## config.mk

```make
export PLATFORM = ihp-sg13g2
export DESIGN_NAME = downsample_out_fifo
export DESIGN_NICKNAME = d
export VERILOG_FILES = /design/src/rtl/downsample_out_fifo.sv
export SDC_FILE = /design/constraint.sdc
export NUM_CORES = 1
export LEC_CHECK = 0
export BUFFER_PORTS_ARGS = -buffer_cell sg13g2_buf_4
export CAP_MARGIN = 20
export CORE_MARGIN = 20
export CORE_UTILIZATION = 62
export CTS_CLUSTER_DIAMETER = 30
export DETAILED_ROUTE_END_ITERATION = 16
export PLACE_DENSITY_LB_ADDON = 0.12
export SETUP_SLACK_MARGIN = 0.02
export SLEW_MARGIN = 15
export SYNTH_ARGS = -nofsm -noshare
export SYNTH_HDL_FRONTEND = slang
export SYNTH_SLANG_ARGS = --single-unit
```

## constraint.sdc

```tcl
create_clock -name CLK -period 1.8 [get_ports CLK]
set_input_delay 0.09 -clock CLK [delete_from_list [all_inputs] [get_ports CLK]]
set_output_delay 0.09 -clock CLK [all_outputs]
set_load 0.005 [all_outputs]
```

## src/rtl/downsample_out_fifo.sv

```systemverilog
// Elastic first-word-fall-through FIFO behind the pixel downsampler.
// Ready is derived from registered occupancy only; count is exported.
module downsample_out_fifo #(
  parameter  int WIDTH = 16,
  parameter  int DEPTH = 4,
  localparam int CW    = $clog2(DEPTH + 1)
) (
  input  logic             CLK,
  input  logic             RESET,
  input  logic             data_in_valid,
  input  logic [WIDTH-1:0] data_in_data,
  output logic             data_in_ready,
  output logic             data_out_valid,
  output logic [WIDTH-1:0] data_out_data,
  input  logic             data_out_ready,
  output logic [CW-1:0]    count
);

  localparam int AW = $clog2(DEPTH);
  localparam logic [CW-1:0] FULL = CW'(DEPTH);

  logic [WIDTH-1:0] mem [DEPTH];
  logic [AW-1:0]    wr_ptr;
  logic [AW-1:0]    rd_ptr;
  logic             push;
  logic             pop;

  // Handshakes come from registered occupancy, never from the far side.
  always_comb begin
    data_in_ready  = ~RESET & (count != FULL);
    data_out_valid = ~RESET & (count != '0);
    data_out_data  = mem[rd_ptr];
    push           = data_in_valid & data_in_ready;
    pop            = data_out_valid & data_out_ready;
  end

  // Storage array; contents survive reset and are only ever overwritten.
  always_ff @(posedge CLK) begin
    if (push) begin
      mem[wr_ptr] <= data_in_data;
    end
  end

  // Pointers and occupancy; pointers wrap modulo DEPTH by width.
  always_ff @(posedge CLK) begin
    if (RESET) begin
      wr_ptr <= '0;
      rd_ptr <= '0;
      count  <= '0;
    end else begin
      if (push) wr_ptr <= wr_ptr + 1'b1;
      if (pop)  rd_ptr <= rd_ptr + 1'b1;
      case ({push, pop})
        2'b10:   count <= count + 1'b1;
        2'b01:   count <= count - 1'b1;
        default: count <= count;
      endcase
    end
  end

endmodule

```

==> run summary, run 1 <==
• 6.62 mm — total half-perimeter wirelength after legalization and detailed placement
• 0.00482 V — Max IR drop VDD
• 0 — final setup fails
• sg13g2_dfrbpq_1 — most instantiated flip-flop cell in the synthesis netlist
• 6 — maximum net fanout on the critical path
• finished with violations — run status
• 0.00585 ns — final clock skew
• 29 — Netlist cell types
• 0.0423 ns — Post-Route Hold Slack
• 1.71 ns — Worst Path Required
• sg13g2_dfrbpq_1 (73), sg13g2_tiehi (73), sg13g2_mux2_1 (59) — most frequent cells in the layout
• 17 — Num CTS Buffers
• 4 — maximum level of the CTS H-tree
• 0 — antenna-violating nets left
• 0 — hold violation total from the final report
• 0 — Slew Viols, Final
• data_out_data[1] — last element of the critical path
• primary output — CP endpoint kind
• 1.45 ns — crit path time final
• 25 — standard-cell rows
• 0.34 ns — Clk Latency, worst-skew pair
• 1 — max-fanout violation count
• 387 — final layout net count
• 0 — number of tap cells inserted
• 19,500 sq um — Die ar.
• 73 — Yosys reg bits
• 4.54 mW — post-route total power
• 0.832 — final core area utilization
• count[0] — R2R Path Start
• 0.805 — Period Utilization, post-route
• 0 — Antenna Cells
• 5.39 — vias per cell
• 0.03 ns — Clk pin slew, worst setup/hold paths
• sg13g2_buf_4 — CTS root buffer
• register to primary output — Critical Setup Path Class
• 14.8 mm — wire length of the first global-routing pass
• 0 — max-capacitance violation count
• 2,266 — vias in the first global route
• 1.36 ns — crit path DAT
• 26.7% — post-synthesis to final-layout area growth
• 0.657 — starting density of the core
• 1 — yosys warns
• 4 — DRT Pass-1 Iters
• 5 — path depth of the worst reg2reg path
• 0 — DRC violations left
• 0 ns — final sum of negative setup slack
• 124 — iteration-0 DRC count of the detailed router
• 0.372 ns — Worst-Margin Slew
• 0 — global route overflow
• 41 — number of top-level design ports
• 165 nW — P_leak
• 2 — clock tree buffer depth
• 0 — Gates resized, CTS repair
• 2,006 — vias
• mem[3][15] — Reg-to-Reg End
• done — TritonCTS clock tree
• 217 — Cells after Synth
• 0.498 — Routability Congestion
• 0.852 — max_slew headroom
• 0 — number of antenna violations at the first check in global routing
• 0.48 ns — slack of the worst reg-to-reg path
• 0 — setup fix buffers added after clock tree synthesis
• fanout limit — failing checks
• 24.7 um — Avg WL per Cell
• 0.582 — register area share after synthesis
• 0.188 — fraction of final layout cells with drive strength greater than 1
• no — setup repair after global routing missed its margin
• 140 um — Die Height
• 17 — maximum number of pins on one net before global-route repair
• 9340 sq um — placeable core area
• 140 um — Die Span X
• 40 — IO buf count
• 17 — number of hold buffers added after CTS
• 73 — clock sink count
• 9.18 mm — Total Routed Length
• 583 nW/um^2 — cell area power density
• 6140 sq um — Synth Cell Area
• 0.0709 — GR Util All Layers
• 691 MHz — achievable clock frequency
• 28.3 sq um — mean area per synthesized cell
• register — startpoint types
• primary input to register — type of the most critical hold path
[synthesized netlist by cell type, drive strengths merged, types with 2 or more instances]
cell type	n	area (sq um)
dfrbpq	73	3580
mux2	65	1190
buf	16	308
mux4	16	610
nor2	10	76.2
a21oi	5	50.8
inv	4	27.2
nand2	4	29.0
nor3	4	36.3
xnor2	3	43.5
and3	2	25.4
and4	2	29.0
nand3	2	18.1
nand3b	2	25.4
nor4	2	21.8
o21ai	2	18.1
[worst max-delay path, stage by stage (launching register included)]
cell	delay, ns
sg13g2_dfrbpq_1	0.34
sg13g2_buf_1	0.30
sg13g2_mux4_1	0.30
sg13g2_buf_4	0.08
[cell type report]
type / instances / area, sq um
Sequential cell: 73 / 3580
Inverter: 4 / 27.2
Clock buffer: 17 / 392
Tie cell: 73 / 530
Clock inverter: 7 / 38.1
Fill cell: 296 / 1570
Multi-Input combinational cell: 123 / 2220
Timing Repair Buffer: 75 / 994
[worst min path at each step]
stage / start / endpoint / slack (ns) / depth (start not counted)
after CTS: data_out_ready / rd_ptr[0] / 0.03 / 5
final: data_out_ready / rd_ptr[0] / 0.04 / 5
after global routing: data_out_ready / register / 0.05 / 5
after global placement: data_in_data[10] / mem[3][10] / 0.30 / 2
after floorplan: data_in_data[10] / mem[3][10] / 0.22 / 1
after detailed placement: data_in_data[9] / mem[1][9] / 0.30 / 2
[where the power goes]
group / switching, mW / internal, mW / total, mW
Clock: 0.422 / 0.681 / 1.10
Sequential: 0.136 / 2.72 / 2.86
Combinational: 0.164 / 0.414 / 0.578
Total: 0.722 / 3.82 / 4.54
[routing by layer]
layer   wire, um  track usage  vias up  part of all wire
Metal1         -            -     1098                 -
Metal4        86            0        0            0.0094
Metal2      5190        0.187      895              0.56
Metal5         0            0        -                 0
Metal3      3910        0.106       13              0.43
[sequential cells by signal (all words and copies together), names as in the netlist, named ones only]
name	count
mem	64
count	3
rd_ptr	2
wr_ptr	2
[metrics by stage]
stage / instances / instance area (sq um) / worst slack (ns)
4_1_cts: 372 / 7780 / 0.337
3_3_place_gp: 331 / 7070 / 0.504
3_5_place_dp: 331 / 7070 / 0.481
2_1_floorplan: 289 / 6660 / 0.713
6_report: 372 / 7780 / 0.352
5_1_grt: 372 / 7780 / 0.282
[logic make-up (layout without fill, tap and decap cells)]
| family | count (synthesis) | count (layout) | synth area share |
|---|---|---|---|
| flip-flops | 73 | 73 | 0.582 |
| AND/OR/NAND/NOR | 31 | 31 | 0.0479 |
| buffers and inverters | 20 | 103 | 0.0547 |
| multiplexers | 81 | 81 | 0.293 |
| AO/OA/AOI/OAI | 8 | 8 | 0.0136 |
| other | 1 | 73 | 0.00118 |
| XOR/XNOR | 3 | 3 | 0.00709 |
Note: power is estimated with default switching activity, not from simulation.
==> run 2: changes to the inputs <==
--- a/config.mk
+++ b/config.mk
@@ -8,7 +8,7 @@
 export BUFFER_PORTS_ARGS = -buffer_cell sg13g2_buf_4
 export CAP_MARGIN = 20
 export CORE_MARGIN = 20
-export CORE_UTILIZATION = 62
+export CORE_UTILIZATION = 52
 export CTS_CLUSTER_DIAMETER = 30
 export DETAILED_ROUTE_END_ITERATION = 16
 export PLACE_DENSITY_LB_ADDON = 0.12
==> constraint.sdc (replaced) <==
create_clock -name CLK -period 1.24 [get_ports CLK]
set_input_delay 0.062 -clock CLK [delete_from_list [all_inputs] [get_ports CLK]]
set_output_delay 0.062 -clock CLK [all_outputs]
set_load 0.005 [all_outputs]
==> run 2 against run 1 <==
The run still ends with fanout limit unresolved. Flip-flop and latch count stayed put. Power is 46% higher. Combinational power is 47% higher. Hold slack worse by 0.035 ns. Register-to-register slack worse by 0.37 ns. Non-clock buffer count is 5 higher. Setup slack worse by 0.25 ns. Clock power is 46% higher. Routed wire length is 1.1% higher. Largest power group unchanged.
==> run summary, run 2 (same netlist as run 1, synthesis figures left out) <==
• finished with violations — run status, unchanged
• fanout limit — failing checks, unchanged
• 0 — number of tap cells inserted, unchanged
• 0 — setup fix buffers added after clock tree synthesis, unchanged
• 0 ns — final sum of negative setup slack, unchanged
• register — startpoint types, unchanged
• 0 — Slew Viols, Final, unchanged
• 0.207 — fraction of final layout cells with drive strength greater than 1, was 0.188
• mem: 64 flops, count: 3 flops — biggest registers after layout, unchanged
• 0.262 ns — Worst-Margin Slew, was 0.372 ns
• 40 — IO buf count, unchanged
• 1.18 ns — Worst Path Required, was 1.71 ns
• 2,272 — vias in the first global route, was 2,266
• done — TritonCTS clock tree, unchanged
• 0.896 — max_slew headroom, was 0.852
• 27.5% — post-synthesis to final-layout area growth, was 26.7%
• 149 um — Die Span X, was 140 um
• 0 — final setup fails, unchanged
• 149 um — Die Height, was 140 um
• 0.113 ns — pre-CTS setup slack, was 0.481 ns
• 0 — DRC violations left, unchanged
• sg13g2_tiehi (73), sg13g2_dfrbpq_1 (72), sg13g2_mux2_1 (59) — most frequent cells in the layout, was sg13g2_dfrbpq_1 (73), sg13g2_tiehi (73), sg13g2_mux2_1 (59)
• count[0] — R2R Path Start, unchanged
• 0.0630 — GR Util All Layers, was 0.0709
• 6 — maximum net fanout on the critical path, unchanged
• 73 — clock sink count, unchanged
• 24.6 um — Avg WL per Cell, was 24.7 um
• 0.00572 ns — final clock skew, was 0.00585 ns
• 0.101 ns — slack of the critical path, was 0.352 ns
• no — setup repair after global routing missed its margin, unchanged
• register to primary output — Critical Setup Path Class, unchanged
• sg13g2_tiehi — most frequent standard cell in the layout excluding fill and tap cells
• 0.00904 V — Max IR drop VDD, was 0.00482 V
• 1 — max-fanout violation count, unchanged
• 17 — Num CTS Buffers, unchanged
• primary input to register — type of the most critical hold path, unchanged
• 28 — standard-cell rows, was 25
• 7830 sq um — Final Cell Area, was 7780 sq um
• 22,100 sq um — Die ar., was 19,500 sq um
• 0.03 ns — Clk pin slew, worst setup/hold paths, about the same
• 0 — max-capacitance violation count, unchanged
• mem — most flop-heavy register, unchanged
• 0 — antenna-violating nets left, unchanged
• 287 nW — P_leak, was 165 nW
• 0 — number of antenna violations at the first check in global routing, unchanged
• 0 — Antenna Cells, unchanged
• 14.9 mm — wire length of the first global-routing pass, was 14.8 mm
• 878 MHz — achievable clock frequency
• 5 — hold path cells, unchanged
• 62 — iteration-0 DRC count of the detailed router, was 124
• 1.14 ns — crit path time final
• 0 — hold violation total from the final report, unchanged
• 4 — DRT Pass-1 Iters, unchanged
• 4 — maximum level of the CTS H-tree, unchanged
• 843 nW/um^2 — cell area power density, was 583 nW/um^2
• 41 — number of top-level design ports, unchanged
• 6.84 mm — total half-perimeter wirelength after legalization and detailed placement, was 6.62 mm
• 392 — final layout net count, was 387
• 0.918 — Period Utilization, post-route
• 0.33 ns — Clk Latency, worst-skew pair, was 0.34 ns
• sg13g2_buf_4 — CTS root buffer, unchanged
• 11,500 sq um — placeable core area, was 9340 sq um
• 64 — max FFs per register, unchanged
• 0.535 — starting density of the core, was 0.657
• primary output — CP endpoint kind, unchanged
• 1.08 ns — crit path DAT, was 1.36 ns
• 5 — path depth of the worst reg2reg path, unchanged
• 7110 sq um — placed standard-cell area, was 7070 sq um
• 5.34 — vias per cell, was 5.39
• 9.28 mm — Total Routed Length, was 9.18 mm
• 0 — global route overflow, unchanged
• data_out_ready — worst min-delay path startpoint, unchanged
• 2,012 — vias, was 2,006
• 0.490 — Routability Congestion, was 0.498
• 0.682 — final core area utilization, was 0.832
• 2 — clock tree buffer depth, unchanged
• 17 — maximum number of pins on one net before global-route repair, unchanged
## run 2: final timing paths
path	to	slack, ns
worst max-delay path	data_out_data[14]	0.10
worst min-delay path	register	0.007
worst max register to register	mem[3][15]	0.11
worst min register to register	register	0.31
## run 2: what timing repair did
item,in CTS,in global routing
setup endpoints to repair,16,19
hold buffers,17,0
gates resized for setup,3,4
endpoints found under the hold margin,65,0
## run 2: layer usage
| layer | vias up | share of wire | routed length [um] | GRT usage |
|---|---|---|---|---|
| Metal1 | 1110 | - | - | - |
| Metal2 | 891 | 0.56 | 5160 | 0.160 |
| Metal3 | 11 | 0.44 | 4050 | 0.0990 |
| Metal4 | 0 | 0.0082 | 76 | 0 |
| Metal5 | - | 0 | 0 | 0 |
## run 2: report_power, final
group | total, mW | switching (mW) | internal [mW]
sequential | 4.14 | 0.195 | 3.95
combinational | 0.849 | 0.244 | 0.604
clock | 1.61 | 0.622 | 0.988
## run 2: critical path, stage by stage, from the launching register on
cell and delay [ns]:
sg13g2_dfrbpq_1 0.20, sg13g2_buf_2 0.19, sg13g2_mux4_1 0.28, sg13g2_buf_4 0.08
## run 2: final cells by class
| type | instances | area [sq um] |
|---|---|---|
| clock buffer | 17 | 392 |
| fill | 511 | 3650 |
| multi-input combinational | 123 | 2220 |
| inverter | 4 | 27.2 |
| tie | 73 | 530 |
| timing repair buffer | 80 | 1040 |
| clock inverter | 7 | 38.1 |
| sequential | 73 | 3580 |
## run 2: metrics by stage
step / std cells / total power [mW] / hold slack (ns)
after global routing: 377 / 6.86 / 0.00857
final: 377 / 6.60 / 0.00706
after floorplan: 289 / 4.66 / 0.191
after CTS: 377 / 6.66 / 0.00445
after global placement: 336 / 4.98 / 0.269
after detailed placement: 336 / 5.00 / 0.269
==> run 3: changes to the inputs <==
==> constraint.sdc (replaced) <==
create_clock -name CLK -period 1.24 [get_ports CLK]
set_input_delay 0.124 -clock CLK [delete_from_list [all_inputs] [get_ports CLK]]
set_output_delay 0.124 -clock CLK [all_outputs]
set_load 0.005 [all_outputs]
==> run 3 against run 2 <==
The run still ends with fanout limit unresolved. Die area unchanged. Power about the same. Sequential power is essentially flat. First-iteration DRC count is 42% lower. Largest cell class unchanged. Cell count shrank 0.53%. Register-to-register slack hardly changed. Clock skew is 0.0032 ns lower. Sequential share of layout area down 0.27 points.
==> run summary, run 3 (same netlist as run 1, synthesis figures left out) <==
• register to primary output — Critical Setup Path Class, unchanged
• mem: 64 flops, count: 3 flops — biggest registers after layout, unchanged
• 0.11 ns — slack of the worst reg-to-reg path, about the same
• primary input to register — type of the most critical hold path, unchanged
• finished with violations — run status, unchanged
• 149 um — Die Height, unchanged
• 73 — clock sink count, unchanged
• 0 — number of tap cells inserted, unchanged
• 28 — standard-cell rows, unchanged
• 17 — Num CTS Buffers, unchanged
• 7100 sq um — placed standard-cell area, was 7110 sq um
• mem — most flop-heavy register, unchanged
• register — startpoint types, unchanged
• 41 — number of top-level design ports, unchanged
• 0.535 — starting density of the core, unchanged
• 0.00251 ns — final clock skew, was 0.00572 ns
• 4 — DRT Pass-1 Iters, unchanged
• yes — setup repair after global routing missed its margin, was no
• 14.6 mm — wire length of the first global-routing pass, was 14.9 mm
• 0.0620 — GR Util All Layers, was 0.0630
• sg13g2_tiehi (73), sg13g2_dfrbpq_1 (71), sg13g2_mux2_1 (59) — most frequent cells in the layout, was sg13g2_tiehi (73), sg13g2_dfrbpq_1 (72), sg13g2_mux2_1 (59)
• 6.74 mm — total half-perimeter wirelength after legalization and detailed placement, was 6.84 mm
• 4 — maximum level of the CTS H-tree, unchanged
• 6 — maximum net fanout on the critical path, unchanged
• 0 — Antenna Cells, unchanged
• sg13g2_buf_4 — CTS root buffer, unchanged
• 390 — final layout net count, was 392
• done — TritonCTS clock tree, unchanged
• 0.34 ns — Clk Latency, worst-skew pair, was 0.33 ns
• 0.00911 V — Max IR drop VDD, was 0.00904 V
• 2,247 — vias in the first global route, was 2,272
• 28.3% — post-synthesis to final-layout area growth, was 27.5%
• 838 nW/um^2 — cell area power density, was 843 nW/um^2
• 0 — Slew Viols, Final, unchanged
• 17 — maximum number of pins on one net before global-route repair, unchanged
• 22,100 sq um — Die ar., unchanged
• 1,968 — vias, was 2,012
• primary output — CP endpoint kind, unchanged
• 0.216 — fraction of final layout cells with drive strength greater than 1, was 0.207
• 0.117 ns — pre-CTS setup slack, was 0.113 ns
• count[0] — R2R Path Start, unchanged
• 0 — DRC violations left, unchanged
• 1 — max-fanout violation count, unchanged
• 0 — global route overflow, unchanged
• 0 — setup fix buffers added after clock tree synthesis, unchanged
• 1.13 ns — crit path time final, was 1.14 ns
• data_out_data[0] — last element of the critical path, was data_out_data[14]
• 0.912 — Period Utilization, post-route, was 0.918
• 0 — antenna-violating nets left, unchanged
• 149 um — Die Span X, unchanged
• 0 — max-capacitance violation count, unchanged
• 5.25 — vias per cell, was 5.34
• 5 — path depth of the worst reg2reg path, unchanged
• 11,500 sq um — placeable core area, unchanged
• 285 nW — P_leak, was 287 nW
• 0 ns — final sum of negative setup slack, unchanged
• 24.6 um — Avg WL per Cell, about the same
• 1.01 ns — crit path DAT, was 1.08 ns
• 40 — IO buf count, unchanged
• 0 — hold violation total from the final report, unchanged
• sg13g2_tiehi — most frequent standard cell in the layout excluding fill and tap cells, unchanged
• 36 — iteration-0 DRC count of the detailed router, was 62
• mem[3][3] — Reg-to-Reg End, was mem[3][15]
• 2 — clock tree buffer depth, unchanged
• 0 — number of antenna violations at the first check in global routing, unchanged
• 9.22 mm — Total Routed Length, was 9.28 mm
• 514 — number of filler instances in the final layout, was 511
• 1.12 ns — Worst Path Required, was 1.18 ns
• fanout limit — failing checks, unchanged
• 7880 sq um — Final Cell Area, was 7830 sq um
• 64 — max FFs per register, unchanged
• 0.109 ns — slack of the critical path, was 0.101 ns
• 0 — final setup fails, unchanged
• 0.490 — Routability Congestion, about the same
• 0.915 — max_slew headroom, was 0.896
• 884 MHz — achievable clock frequency, was 878 MHz
• 0.214 ns — Worst-Margin Slew, was 0.262 ns
• 0.03 ns — Clk pin slew, worst setup/hold paths, about the same
[run 3: cell types whose count changed in the layout (fill, tap and decap cells not counted), moves of 2 or more]
cell,change
sg13g2_buf_8,+3
sg13g2_buf_4,+2
sg13g2_buf_2,-4
sg13g2_buf_1,-3
[run 3: power breakdown]
part           switching, mW  total, mW  internal, mW
sequential             0.194       4.14          3.95
combinational          0.237      0.848         0.611
clock                  0.623       1.61         0.989
[run 3: critical path, stage by stage (launching register included)]
cell and delay [ns]:
sg13g2_dfrbpq_2 0.23, sg13g2_buf_8 0.12, sg13g2_mux4_1 0.24, sg13g2_buf_4 0.09
[run 3: final cells by class]
| class | count | area [sq um] | share of cell area |
|---|---|---|---|
| Tie cell | 73 | 530 | 0.0672 |
| Inverter | 4 | 27.2 | 0.00345 |
| Clock inverter | 7 | 38.1 | 0.00484 |
| Multi-Input combinational cell | 123 | 2230 | 0.283 |
| Sequential cell | 73 | 3580 | 0.454 |
| Timing Repair Buffer | 78 | 1090 | 0.138 |
| Clock buffer | 17 | 392 | 0.0497 |
[run 3: through the flow]
step / power (mW) / hold WS, ns / cells / utilization
floorplan: 4.66 / 0.253 / 289 / -
global placement: 4.98 / 0.287 / 334 / 0.619
detailed placement: 5.00 / 0.289 / 334 / 0.619
CTS: 6.66 / 0.0457 / 375 / 0.682
global route: 6.86 / 0.0583 / 375 / 0.686
finish: 6.60 / 0.0586 / 375 / 0.686
[run 3: per-layer routing]
metal,global-route usage,up-vias,wire length [um]
Metal1,-,1113,-
Metal3,0.101,4,4070
Metal5,0,-,0
Metal2,0.153,851,5130
Metal4,0,0,18
[run 3: worst min-delay path by stage]
stage,cells past startpoint,start,to,slack (ns)
after floorplan,1,data_in_data[10],mem[3][10],0.25
after global placement,2,RESET,rd_ptr[0],0.29
after detailed placement,2,RESET,register,0.29
after CTS,3,data_out_ready,count[1],0.05
after global routing,3,data_out_ready,count[1],0.06
final,3,data_out_ready,count[1],0.06
[run 3: timing repair]
item                                   in CTS  in global routing
hold buffers                               17                  0
setup endpoints to repair                  16                 23
gates resized for setup                     6                  8
endpoints found under the hold margin      64                  0
